`config.mk`:
```
export PLATFORM = asap7
export DESIGN_NAME = mtimer_ctrl_flat
export DESIGN_NICKNAME = d
export VERILOG_FILES = /design/src/rtl/mtimer_ctrl_if.sv /design/src/rtl/mtimer_ctrl.sv /design/src/flat_wrapper.sv
export SDC_FILE = /design/constraint.sdc
export NUM_CORES = 1
export LEC_CHECK = 0
export ABC_AREA = 1
export BUFFER_PORTS_ARGS = -buffer_cell BUFx4_ASAP7_75t_R
export CORE_MARGIN = 1.2
export CORE_UTILIZATION = 35
export CORNER = BC
export DETAILED_ROUTE_END_ITERATION = 16
export GPL_TIMING_DRIVEN = 0
export RECOVER_POWER = 100
export SYNTH_ARGS = -nofsm -noshare
export SYNTH_HDL_FRONTEND = slang
export SYNTH_SLANG_ARGS = --single-unit
```
`constraint.sdc`:
```
# times in ps, capacitances in fF
create_clock -name clk -period 260 [get_ports clk]
set_input_delay 13 -clock clk [delete_from_list [all_inputs] [get_ports clk]]
set_output_delay 13 -clock clk [all_outputs]
set_load 2 [all_outputs]
```
`src/rtl/mtimer_ctrl_if.sv`:
```
// Word-wide MMIO request/acknowledge port of the machine timer controller.
// The requester holds req until ack and drops it in the ack cycle.
interface mtimer_ctrl_if;
  logic        req;
  logic        we;
  logic [2:0]  addr;
  logic [31:0] wdata;
  logic [31:0] rdata;
  logic        ack;
  logic        err;

  modport master (
    output req,
    output we,
    output addr,
    output wdata,
    input  rdata,
    input  ack,
    input  err
  );

  modport slave (
    input  req,
    input  we,
    input  addr,
    input  wdata,
    output rdata,
    output ack,
    output err
  );
endinterface

```
`src/rtl/mtimer_ctrl.sv`:
```
// Machine timer: prescaled 64-bit mtime, staged 64-bit mtimecmp, EN control and a level
// interrupt, all reachable through a one-access-per-two-cycles MMIO req/ack port.
module mtimer_ctrl #(
  parameter int unsigned PRESCALE = 1,
  parameter int unsigned PS_W     = 16
) (
  input  logic         clk,
  input  logic         reset,
  mtimer_ctrl_if.slave bus,
  output logic         irq_mtimecmp
);

  typedef enum logic [0:0] {
    StIdle,
    StAck
  } state_e;

  localparam logic [2:0] AddrMtimeLo = 3'd0;
  localparam logic [2:0] AddrMtimeHi = 3'd1;
  localparam logic [2:0] AddrCmpLo   = 3'd2;
  localparam logic [2:0] AddrCmpHi   = 3'd3;
  localparam logic [2:0] AddrCtrl    = 3'd4;

  localparam logic [PS_W-1:0] PsLast = PS_W'(PRESCALE - 1);

  state_e      state_q, state_d;
  logic [63:0] mtime_q, mtime_d;
  logic [PS_W-1:0] ps_q, ps_d;
  logic [63:0] cmp_q, cmp_d;
  logic [31:0] stage_q, stage_d;
  logic [31:0] snap_q, snap_d;
  logic        en_q, en_d;
  logic [31:0] rdata_q, rdata_d;
  logic        ack_q, ack_d;
  logic        err_q, err_d;
  logic        irq_q, irq_d;
  logic        tick;
  logic        access;

  // Handshake FSM: an access is performed on the edge that leaves StIdle.
  always_comb begin
    state_d = state_q;
    access  = 1'b0;
    unique case (state_q)
      StIdle: begin
        if (bus.req) begin
          access  = 1'b1;
          state_d = StAck;
        end
      end
      StAck:   state_d = StIdle;
      default: state_d = StIdle;
    endcase
  end

  always_comb begin
    tick    = en_q && (ps_q == PsLast);
    ps_d    = ps_q;
    mtime_d = mtime_q;
    if (en_q) begin
      ps_d = tick ? '0 : ps_q + 1'b1;
    end
    if (tick) begin
      mtime_d = mtime_q + 64'd1;
    end

    cmp_d   = cmp_q;
    stage_d = stage_q;
    snap_d  = snap_q;
    en_d    = en_q;
    rdata_d = '0;
    ack_d   = access;
    err_d   = 1'b0;
    irq_d   = en_q && (mtime_q >= cmp_q);

    if (access && !bus.we) begin
      case (bus.addr)
        AddrMtimeLo: begin
          rdata_d = mtime_q[31:0];
          snap_d  = mtime_q[63:32];
        end
        AddrMtimeHi: rdata_d = snap_q;
        AddrCmpLo:   rdata_d = cmp_q[31:0];
        AddrCmpHi:   rdata_d = cmp_q[63:32];
        AddrCtrl:    rdata_d = {31'd0, en_q};
        default:     err_d   = 1'b1;
      endcase
    end

    // A software write to mtime drops any coincident tick and restarts the prescaler.
    if (access && bus.we) begin
      case (bus.addr)
        AddrMtimeLo: begin
          mtime_d = {mtime_q[63:32], bus.wdata};
          ps_d    = '0;
        end
        AddrMtimeHi: begin
          mtime_d = {bus.wdata, mtime_q[31:0]};
          ps_d    = '0;
        end
        AddrCmpLo:   stage_d = bus.wdata;
        AddrCmpHi:   cmp_d   = {bus.wdata, stage_q};
        AddrCtrl:    en_d    = bus.wdata[0];
        default:     err_d   = 1'b1;
      endcase
    end
  end

  always_ff @(posedge clk) begin
    if (reset) begin
      state_q <= StIdle;
      mtime_q <= '0;
      ps_q    <= '0;
      cmp_q   <= '1;
      stage_q <= '1;
      snap_q  <= '0;
      en_q    <= 1'b0;
      rdata_q <= '0;
      ack_q   <= 1'b0;
      err_q   <= 1'b0;
      irq_q   <= 1'b0;
    end else begin
      state_q <= state_d;
      mtime_q <= mtime_d;
      ps_q    <= ps_d;
      cmp_q   <= cmp_d;
      stage_q <= stage_d;
      snap_q  <= snap_d;
      en_q    <= en_d;
      rdata_q <= rdata_d;
      ack_q   <= ack_d;
      err_q   <= err_d;
      irq_q   <= irq_d;
    end
  end

  assign bus.rdata    = rdata_q;
  assign bus.ack      = ack_q;
  assign bus.err      = err_q;
  assign irq_mtimecmp = irq_q;

endmodule

```
`src/flat_wrapper.sv`:
```
// flat-port wrapper written by rule: the top's interface ports become plain ports
module mtimer_ctrl_flat 
#(
  parameter int unsigned PRESCALE = 1,
  parameter int unsigned PS_W     = 16
)
  (clk, reset, irq_mtimecmp, bus_req, bus_we, bus_addr, bus_wdata, bus_rdata, bus_ack, bus_err);
  mtimer_ctrl_if bus_i ();
  input  logic clk;
  input  logic reset;
  output logic irq_mtimecmp;
  input wire logic [$bits(bus_i.req)-1:0] bus_req;
  input wire logic [$bits(bus_i.we)-1:0] bus_we;
  input wire logic [$bits(bus_i.addr)-1:0] bus_addr;
  input wire logic [$bits(bus_i.wdata)-1:0] bus_wdata;
  output wire logic [$bits(bus_i.rdata)-1:0] bus_rdata;
  output wire logic [$bits(bus_i.ack)-1:0] bus_ack;
  output wire logic [$bits(bus_i.err)-1:0] bus_err;
  assign bus_i.req = bus_req;
  assign bus_i.we = bus_we;
  assign bus_i.addr = bus_addr;
  assign bus_i.wdata = bus_wdata;
  assign bus_rdata = bus_i.rdata;
  assign bus_ack = bus_i.ack;
  assign bus_err = bus_i.err;
  mtimer_ctrl #(.PRESCALE(PRESCALE), .PS_W(PS_W)) u_core (.clk(clk), .reset(reset), .bus(bus_i), .irq_mtimecmp(irq_mtimecmp));
endmodule
```
==> impl_metrics.toml, run 1 <==
[run_status]
outcome = "completed"

[yosys]
ys_seq_area_share_pct = 31.9
synth_nets = 1868
yosysWarnings = 1
synth.area.top_cells = "DFFHQNx1, AO21x1, AOI21x1, INVx1, NAND2x1"
syn_area_per_cell_um2 = 0.122
yosysTopAreaCellShare_pct = 31.9
synth-adder-area-share_pct = 1.12
yosysMostFrequentCell = "INVx1"
async_flop_share_pct = 0
synth_comb_area_leader = "compound AO/OA/AOI/OAI gates"
synthSimpleGateAreaFrac_pct = 23.4
syn_area_um2 = 223
ys_ff_latch = 244
synth_compound_area_share_pct = 30.4
synthXorXnorAreaFrac_pct = 3.68
netlist_instances = 1829
synth_common_cells = "INVx1, DFFHQNx1, AO21x1"
yosys.area.top_type = "DFFHQNx1"
ys_types = 42
synth_ff_type = "DFFHQNx1"

[global_route]
top_usage_layer = "M2"
grt_first_pass_wirelength_um = 10200
use_m4_pct = 3.54
overflow = 0
grtUsagem2_pct = 25.4
grt_max_degree = 23
m3_usage_pct = 23.0
grt_pass1_vias = 15827
track_usage_pct = 11.1

[placed_design]
dp_hpwl_um = 5590
port_buffers = 72
gp_congestion = 0.618
placed_area_um2 = 237
dpl_worst_slack_ps = 0.606

[sta]
period_needed_ps = 252
fin_ws_ps = 8.30
setup_viol = 0
fin_hold_ws_ps = 3.33
hold_violations = 0
finClkSkew_ps = 8.10
tightest_slew_ps = 76.9
rsz0062_at_grt = "no"
slew_headroom_pct = 76.0
clock.fmax_mhz = 3970
final-max-slew-violation-count = 0
period_share_pct = 96.8

[layout]
drive_above_1_share_pct = 30.1
fin_nets = 2061
antennaDiodeCount = 0
fin_area_um2 = 252
area_growth_pct = 12.8

[detailed_routing]
drt-vias-per-instance = 8.09
antenna_left = 0
firstDrtPassIters = 4
routed_wl_um = 7270
drtIter0Drc = 308
drcViolationCount = 0
vias = 18291
routedWlPerCell_um = 3.21

[power_and_ir_drop]
ir_worst_vdd_mv = 5.85
power.density_mw_per_mm2 = 12300
p_leak_nw = 160

[die]
start_util_pct = 35.7
die_h_um = 27.6
core_um2 = 625
die_area_um2 = 764
die_x_um = 27.6
rows = 92
ios = 74

[clocking]
htreeDepth = 1
cts_buffers = 16
clk_latency_ps = 68
postCtsSetupBuffers = 0
cts.path.max_buffers = 3
clockRootBuffer = "BUFx8"
clock_sinks = 244
path_clk_slew_ps = 17
tritoncts = "done"

[worst_hold_path]
hp-class = "in2reg"
min_path_cells = 4

[worst_setup_path]
crit_required_ps = 315
path_class = "reg2reg"
cp_data_arrival_time_ps = 307
worst_path_max_delay_cell = "DFFHQNx2"
rr_worst_depth = 11
crit_path_end_kind = "flip-flop"
slowest_delay_ps = 55
cp_max_fo = 5
rrSetupSlack_ps = 8
start_kind = "flip-flop"
cp_common_cell = "NOR2x2"
crit_chain = "NOR2x2 -> NAND2x2 -> NOR2x2 -> INVx2 -> NOR3x2 -> NAND3x2 -> NOR2x2 -> NAND2x1 -> AND2x2 -> OAI21x1 -> AOI21x1"

[flow_run]
cap_viol_max_count = 0
[power by group]
part	internal [W]	switching [W]
combinational	0.000155	0.000201
clock	0.000709	0.000561
sequential	0.00145	0.0000271
total	0.00232	0.000789
[repair_timing]
action,CTS,global route
hold endpoints to repair,137,1
hold buffers,102,1
endpoints found under the setup margin,0,15
gates resized for setup,0,5
[worst paths after layout]
path / start / to
worst max-delay path: u_core.mtime_q[6] / u_core.mtime_q[40]
worst min-delay path: bus_addr[2] / u_core.en_q
worst max register to register: u_core.mtime_q[6] / u_core.mtime_q[40]
worst min register to register: u_core.stage_q[10] / u_core.stage_q[10]
[area by class of cell]
type / count / area (um2)
tap: 231 / 6.74
fill: 3080 / 374
multi-input combinational: 1192 / 131
buffer: 107 / 8.28
sequential: 244 / 71.2
inverter: 286 / 12.6
timing repair buffer: 175 / 14.9
clock inverter: 3 / 0.539
clock buffer: 24 / 6.50
[state kept, by name (all words and copies together), names as in the netlist]
name / cells
u_core.bus.rdata: 32
u_core.bus.err: 1
u_core.state_q: 1
u_core.cmp_q: 64
u_core.ps_q: 16
u_core.snap_q: 32
u_core.stage_q: 32
u_core.mtime_q: 64
u_core.en_q: 1
u_core.irq_mtimecmp: 1
[cell families (layout without fill, tap and decap cells)]
logic type,Yosys count,count (layout)
AO/OA/AOI/OAI,620,620
AND/OR/NAND/NOR,502,502
XOR/XNOR,51,51
flip-flops,244,244
buffers and inverters,393,595
adder cells (fa/ha/maj),19,19
[cells in the final DEF (no fill, tap or decap), types with 24 or more instances in the layout]
master / instances
AOI21x1: 120
OA22x2: 38
XOR2x2: 26
OA211x2: 40
AO32x1: 34
NAND2x1: 126
NOR3x1: 34
BUFx4: 72
INVx1: 279
AND3x1: 75
OAI21x1: 66
OA21x2: 57
AND2x2: 52
AO21x1: 217
XNOR2x2: 24
DFFHQNx1: 241
BUFx2: 199
NAND3x1: 28
AOI22x1: 29
NOR2x1: 113
[critical path, delay by kind of cell, from the launching register on]
kind | cells | cell delay, ps
compound gates | 2 | 19
buf+inv | 1 | 11
simple gates | 8 | 150
flops | 1 | 55
[metrics by stage]
stage	power, W	cells	setup TNS (ps)	util, %
CTS	0.00310	2261	0	40.2
global route	0.00316	2262	0	40.2
global placement	0.00184	2132	-0.458	37.9
finish	0.00311	2262	0	40.2
detailed placement	0.00184	2132	0	37.9
floorplan	0.00175	1829	0	-
[per-layer routing]
layer	vias to the layer above	routed length (um)
M7	-	0
M6	0	3
M5	2	177
M4	145	940
M3	1395	3540
M2	10199	2610
M1	6550	-
(Power assumes the default switching activity.)
==> run 2: changes to the inputs <==
--- a/config.mk
+++ b/config.mk
@@ -5,14 +5,17 @@
 export SDC_FILE = /design/constraint.sdc
 export NUM_CORES = 1
 export LEC_CHECK = 0
-export ABC_AREA = 1
 export BUFFER_PORTS_ARGS = -buffer_cell BUFx4_ASAP7_75t_R
+export CELL_PAD_IN_SITES_DETAIL_PLACEMENT = 1
+export CELL_PAD_IN_SITES_GLOBAL_PLACEMENT = 1
 export CORE_MARGIN = 1.2
 export CORE_UTILIZATION = 35
 export CORNER = BC
 export DETAILED_ROUTE_END_ITERATION = 16
 export GPL_TIMING_DRIVEN = 0
+export PLACE_DENSITY_LB_ADDON = 0.1
 export RECOVER_POWER = 100
+export SKIP_LAST_GASP = 1
 export SYNTH_ARGS = -nofsm -noshare
 export SYNTH_HDL_FRONTEND = slang
 export SYNTH_SLANG_ARGS = --single-unit
==> run 2 against run 1 <==
  * The run now ends with negative setup slack unresolved
  * Worst hold slack lost 0.56 ps
  * Combinational power shrank 17%
  * Sequential share of layout area grew 2.7 points
  * Via count shrank 10%
  * Sequential power is essentially flat
  * Register-to-register slack lost 66 ps
  * Global-route usage grew 0.26 points
  * Sequential cell count is the same
  * Final area shrank 8.3%
  * Count of clock-buffer cells in the layout is the same
  * Cell count shrank 13%
  * Critical endpoint is now u_core.mtime_q[63]
  * Largest power group unchanged
==> impl_metrics.toml, run 2 <==
[die]
start_util_pct = 35.7
die_h_um = 26.3
die_x_um = 26.3
rows = 87
core_um2 = 559
die_area_um2 = 690
ios = 74

[yosys]
synth_compound_area_share_pct = 26.2
yosysMostFrequentCell = "DFFHQNx1"
synthXorXnorAreaFrac_pct = 6.12
netlist_instances = 1556
syn_area_per_cell_um2 = 0.128
ys_ff_latch = 244
synth_comb_area_leader = "compound AO/OA/AOI/OAI gates"
synth_common_cells = "DFFHQNx1, NAND2x1, INVx1"
synth_ff_type = "DFFHQNx1"
async_flop_share_pct = 0
synth_nets = 1595
ys_types = 37
yosys.area.top_type = "DFFHQNx1"
synth.area.top_cells = "DFFHQNx1, NAND2x1, OR3x1, XNOR2x2, AO21x1"
syn_area_um2 = 199
synth-adder-area-share_pct = 0.855
yosysTopAreaCellShare_pct = 35.7
synthSimpleGateAreaFrac_pct = 23.7
yosysWarnings = 1
ys_seq_area_share_pct = 35.7

[power_and_ir_drop]
power_w = 0.00292
p_leak_nw = 157
power.density_mw_per_mm2 = 12600
ir_worst_vdd_mv = 4.84

[sta]
setup_viol = 53
clock.fmax_mhz = 3150
finClkSkew_ps = 7.15
tightest_slew_ps = 88.3
slew_headroom_pct = 72.4
tns_ps = -1164
hold_violations = 0
final-max-slew-violation-count = 0
period_needed_ps = 318
period_share_pct = 122
rsz0062_at_grt = "yes"
fin_ws_ps = -57.8

[placed_design]
port_buffers = 69
gp_congestion = 0.601
dp_hpwl_um = 4840
dpl_worst_slack_ps = -85.8
dp.cells = 1799

[worst_setup_path]
cp_data_arrival_time_ps = 372
startpoint = "u_core.mtime_q[14]"
rr_worst_depth = 8
worst_path_max_delay_cell = "OR5x2"
cp_common_cell = "OR5x1"
path_class = "reg2reg"
crit_chain = "OR4x1 -> OR3x1 -> OR5x1 -> OR5x1 -> OR5x2 -> OR5x1 -> XNOR2x1 -> AOI21x1"
rrSetupSlack_ps = -58
r2r_end = "u_core.mtime_q[63]"
crit_path_end_kind = "flip-flop"
rr_startpoint = "u_core.mtime_q[14]"
crit_required_ps = 314
slowest_delay_ps = 48
start_kind = "flip-flop"
cp_max_fo = 5

[worst_hold_path]
min_path_cells = 4
hp-class = "in2reg"
min_to = "u_core.mtime_q[56]"
min-delay-start = "bus_wdata[24]"

[layout]
drive_above_1_share_pct = 37.4
stdcell_count = 1966
area_growth_pct = 15.6
layout_common_cells = "DFFHQNx1, BUFx2, NAND2x1"
layout_commonest_cell = "DFFHQNx1"
top_regs = "u_core.cmp_q x64, u_core.mtime_q x64"
antennaDiodeCount = 0
fin_nets = 1822

[global_route]
grt_first_pass_wirelength_um = 9540
track_usage_pct = 11.3
grt_max_degree = 22
overflow = 0
grt_pass1_vias = 14881

[flow_run]
cap_viol_max_count = 0

[detailed_routing]
drtIter0Drc = 266
routed-wl-m4_um = 462
firstDrtPassIters = 4
vias = 16374
drt-vias-per-instance = 8.33
routed_wl_um = 6730
wl_m2_um = 2790
routedWlPerCell_um = 3.43
drcViolationCount = 0
antenna_left = 0
wl_m3_um = 3310

[clocking]
clock_sinks = 244
cts.path.max_buffers = 3
clockRootBuffer = "BUFx8"
tritoncts = "done"
clk_latency_ps = 68
htreeDepth = 1
cts_buffers = 16
path_clk_slew_ps = 13

[run_status]
outcome = "finished, violations left"
violations = "negative setup slack"
[run 2: cell count changes after synthesis, moves of 84 or more]
cell,delta
INVx1,-138
OR3x1,+131
AO21x1,-99
NOR2x1,-86
AOI21x1,-84
[run 2: power breakdown]
group	internal, W	total (W)	leakage, nW	switching (W)
combinational	0.000128	0.000296	114	0.000167
sequential	0.00144	0.00147	37.1	0.0000225
clock	0.000599	0.00116	5.69	0.000556
total	0.00217	0.00292	157	0.000746
[run 2: final cells by class]
| type | instances | area (um2) |
|---|---|---|
| fillers | 3478 | 329 |
| multi-input cells | 1053 | 114 |
| flip-flops and latches | 244 | 71.4 |
| repair buffers | 213 | 19.0 |
| plain buffers | 115 | 8.57 |
| inverters | 140 | 6.15 |
| clock buffers | 24 | 5.66 |
| well taps | 174 | 5.07 |
| clock inverters | 3 | 0.467 |
[run 2: how the worst max path moves through the flow]
stage,endpoint,cells past startpoint
after floorplan,u_core.mtime_q[63],8
after global placement,u_core.mtime_q[63],8
after detailed placement,u_core.mtime_q[63],8
after CTS,u_core.mtime_q[63],9
after global routing,u_core.mtime_q[63],8
final,u_core.mtime_q[63],8
[run 2: kinds of logic after synthesis]
kind of cell | count (synthesis)
AO/OA/AOI/OAI | 448
flip-flops | 244
buffers and inverters | 259
adder cells (fa/ha/maj) | 13
AND/OR/NAND/NOR | 516
XOR/XNOR | 76
[run 2: per-layer routing]
metal | up-vias | GRT usage, % | part of all wire (%)
M7 | - | 0 | 0
M6 | 0 | 0 | 0
M5 | 2 | 2.18 | 2.6
M4 | 128 | 1.77 | 6.9
M3 | 876 | 23.8 | 49
M2 | 9424 | 26.8 | 41
M1 | 5944 | - | -
[run 2: worst max-delay path, delay by kind of cell, from the launching register on]
family	cells	cell delay [ps]
simple gates	6	226
compound gates	1	9
xor+xnor	1	19
flops	1	47
[run 2: repair_timing]
item                                    4_1_cts  5_1_grt
setup buffers                                48       20
pin swaps                                    64       51
resized for setup                            31       23
hold endpoints to repair                    140        0
endpoints found under the setup margin       48       57
hold buffers                                 81        0
[run 2: per-stage QoR]
stage,utilization [%],area [um2],hold WS [ps]
4_1_cts,41.0,229,0.333
3_3_place_gp,37.9,212,41.5
2_1_floorplan,-,200,15.9
5_1_grt,41.2,231,0.824
3_5_place_dp,37.9,212,42.0
6_report,41.2,231,2.77
==> run 3: changes to the inputs <==
==> constraint.sdc (replaced) <==
# times in ps, capacitances in fF
create_clock -name clk -period 320 [get_ports clk]
set_input_delay 16 -clock clk [delete_from_list [all_inputs] [get_ports clk]]
set_output_delay 16 -clock clk [all_outputs]
set_load 2 [all_outputs]
==> run 3 against run 2 <==
  * The run still ends with negative setup slack unresolved
  * Die area is the same
  * Worst hold slack gained 0.90 ps
  * Fmax shrank 0.78%
  * Critical path type unchanged
  * Combinational power shrank 19%
  * Via count shrank 1.3%
==> impl_metrics.toml, run 3 (same netlist as run 2, synthesis figures left out) <==
[run_status]
outcome = "finished, violations left"
violations = "negative setup slack"

[layout]
antennaDiodeCount = 0
area_growth_pct = 13.2
drive_above_1_share_pct = 34.7
seq_area_um2 = 71.3
multi_input_area_um2 = 113
fin_area_um2 = 226
fillers = 3394
top_regs = "u_core.cmp_q x64, u_core.mtime_q x64"
stdcell_count = 1928
fin_nets = 1783
layout_common_cells = "DFFHQNx1, BUFx2, NAND2x1"
layout_commonest_cell = "DFFHQNx1"

[global_route]
grtUsagem2_pct = 26.4
use_m4_pct = 1.71
m3_usage_pct = 23.9
grt_first_pass_wirelength_um = 9390
overflow = 0
grt_pass1_vias = 14652
grt_max_degree = 22
top_usage_layer = "M2"
track_usage_pct = 11.2

[sta]
finClkSkew_ps = 8.18
slew_headroom_pct = 75.9
period_needed_ps = 320
fin_hold_ws_ps = 3.67
period_share_pct = 100
rsz0062_at_grt = "yes"
hold_violations = 0
clock.fmax_mhz = 3120
fin_ws_ps = -0.279
final-max-slew-violation-count = 0
tightest_slew_ps = 77.2
setup_viol = 1

[power_and_ir_drop]
ir_worst_vdd_mv = 4.72
power.density_mw_per_mm2 = 10600
power_w = 0.00240
p_leak_nw = 148

[worst_setup_path]
path_class = "reg2reg"
cp_max_fo = 6
cpLargestDelayFamily = "simple AND/OR/NAND/NOR gates"
worst_path_max_delay_cell = "DFFHQNx2"
cp_data_arrival_time_ps = 377
start_kind = "flip-flop"
crit_chain = "OR5x1 -> OR2x2 -> OR5x1 -> OR5x1 -> OR5x2 -> OR5x1 -> XNOR2x1 -> AOI21x1"
cp_num_buf_inv = 0
crit_required_ps = 376
cp_common_cell = "OR5x1"
slowest_delay_ps = 50
crit_path_end_kind = "flip-flop"

[placed_design]
dp.cells = 1799
port_buffers = 69
gp_congestion = 0.594
dp_hpwl_um = 4870
placed_area_um2 = 212
dpl_worst_slack_ps = -30.0

[die]
core_um2 = 559
start_util_pct = 35.7
ios = 74
die_h_um = 26.3
die_area_um2 = 690
rows = 87
die_x_um = 26.3

[detailed_routing]
drcViolationCount = 0
routedWlPerCell_um = 3.45
routed_wl_um = 6650
antenna_left = 0
vias = 16167
drtIter0Drc = 303
drt-vias-per-instance = 8.39
firstDrtPassIters = 4

[worst_hold_path]
hp-class = "in2reg"

[clocking]
clk_latency_ps = 68
tritoncts = "done"
path_clk_slew_ps = 13
clock_sinks = 244
cts_buffers = 16
clockRootBuffer = "BUFx8"
cts.path.max_buffers = 3
htreeDepth = 1

[flow_run]
cap_viol_max_count = 0
## run 3: cell types whose count changed in the layout (fill, tap and decap cells not counted), sizes merged
cell,delta
INV,+1
BUF,-38
CKINVDC,-1
## run 3: routing by layer
| metal | vias to the layer above | routed length (um) |
|---|---|---|
| M1 | 5869 | - |
| M2 | 9430 | 2780 |
| M3 | 756 | 3320 |
| M4 | 110 | 405 |
| M5 | 2 | 147 |
| M6 | 0 | 0 |
| M7 | - | 0 |
## run 3: layout make-up
cell class	instances	area share (%)
inverters	140	2.71
plain buffers	119	3.93
multi-input cells	1053	50.3
flip-flops and latches	244	31.6
well taps	174	2.25
clock inverters	3	0.110
repair buffers	170	6.48
clock buffers	25	2.68
## run 3: timing repair
item / CTS / global route
hold endpoints to repair: 138 / 0
endpoints found under the setup margin: 15 / 5
hold buffers: 85 / 0
setup buffers: 11 / 5
pin swaps: 9 / 8
resized for setup: 10 / 5
## run 3: path summary, 6_finish.rpt
kind                                        start            endpoint  slack [ps]  cells past startpoint
worst max-delay path            u_core.mtime_q[0]  u_core.mtime_q[63]        -0.3                      8
worst min-delay path                bus_wdata[11]  u_core.stage_q[11]           4                      4
worst max register to register  u_core.mtime_q[0]  u_core.mtime_q[63]        -0.3                      8
worst min register to register  u_core.stage_q[8]     u_core.cmp_q[8]          46                      2
## run 3: report_power, final
part	total, W	internal, W	switching, W
Combinational	0.000239	0.000104	0.000135
Clock	0.000970	0.000523	0.000447
Sequential	0.00119	0.00117	0.0000185
Total	0.00240	0.00180	0.000601
## run 3: worst register-to-register path, stage by stage (launching register included)
cell and delay [ps]:
DFFHQNx2 50, OR5x1 36, OR2x2 22, OR5x1 40, OR5x1 39, OR5x2 50, OR5x1 43, XNOR2x1 19
AOI21x1 10
## run 3: metrics by stage
stage | setup TNS (ps) | util, %
finish | -0.279 | 40.4
global route | -13.7 | 40.4
CTS | 0 | 40.3
detailed placement | -169 | 37.8
global placement | -160 | 37.8
floorplan | 0 | -
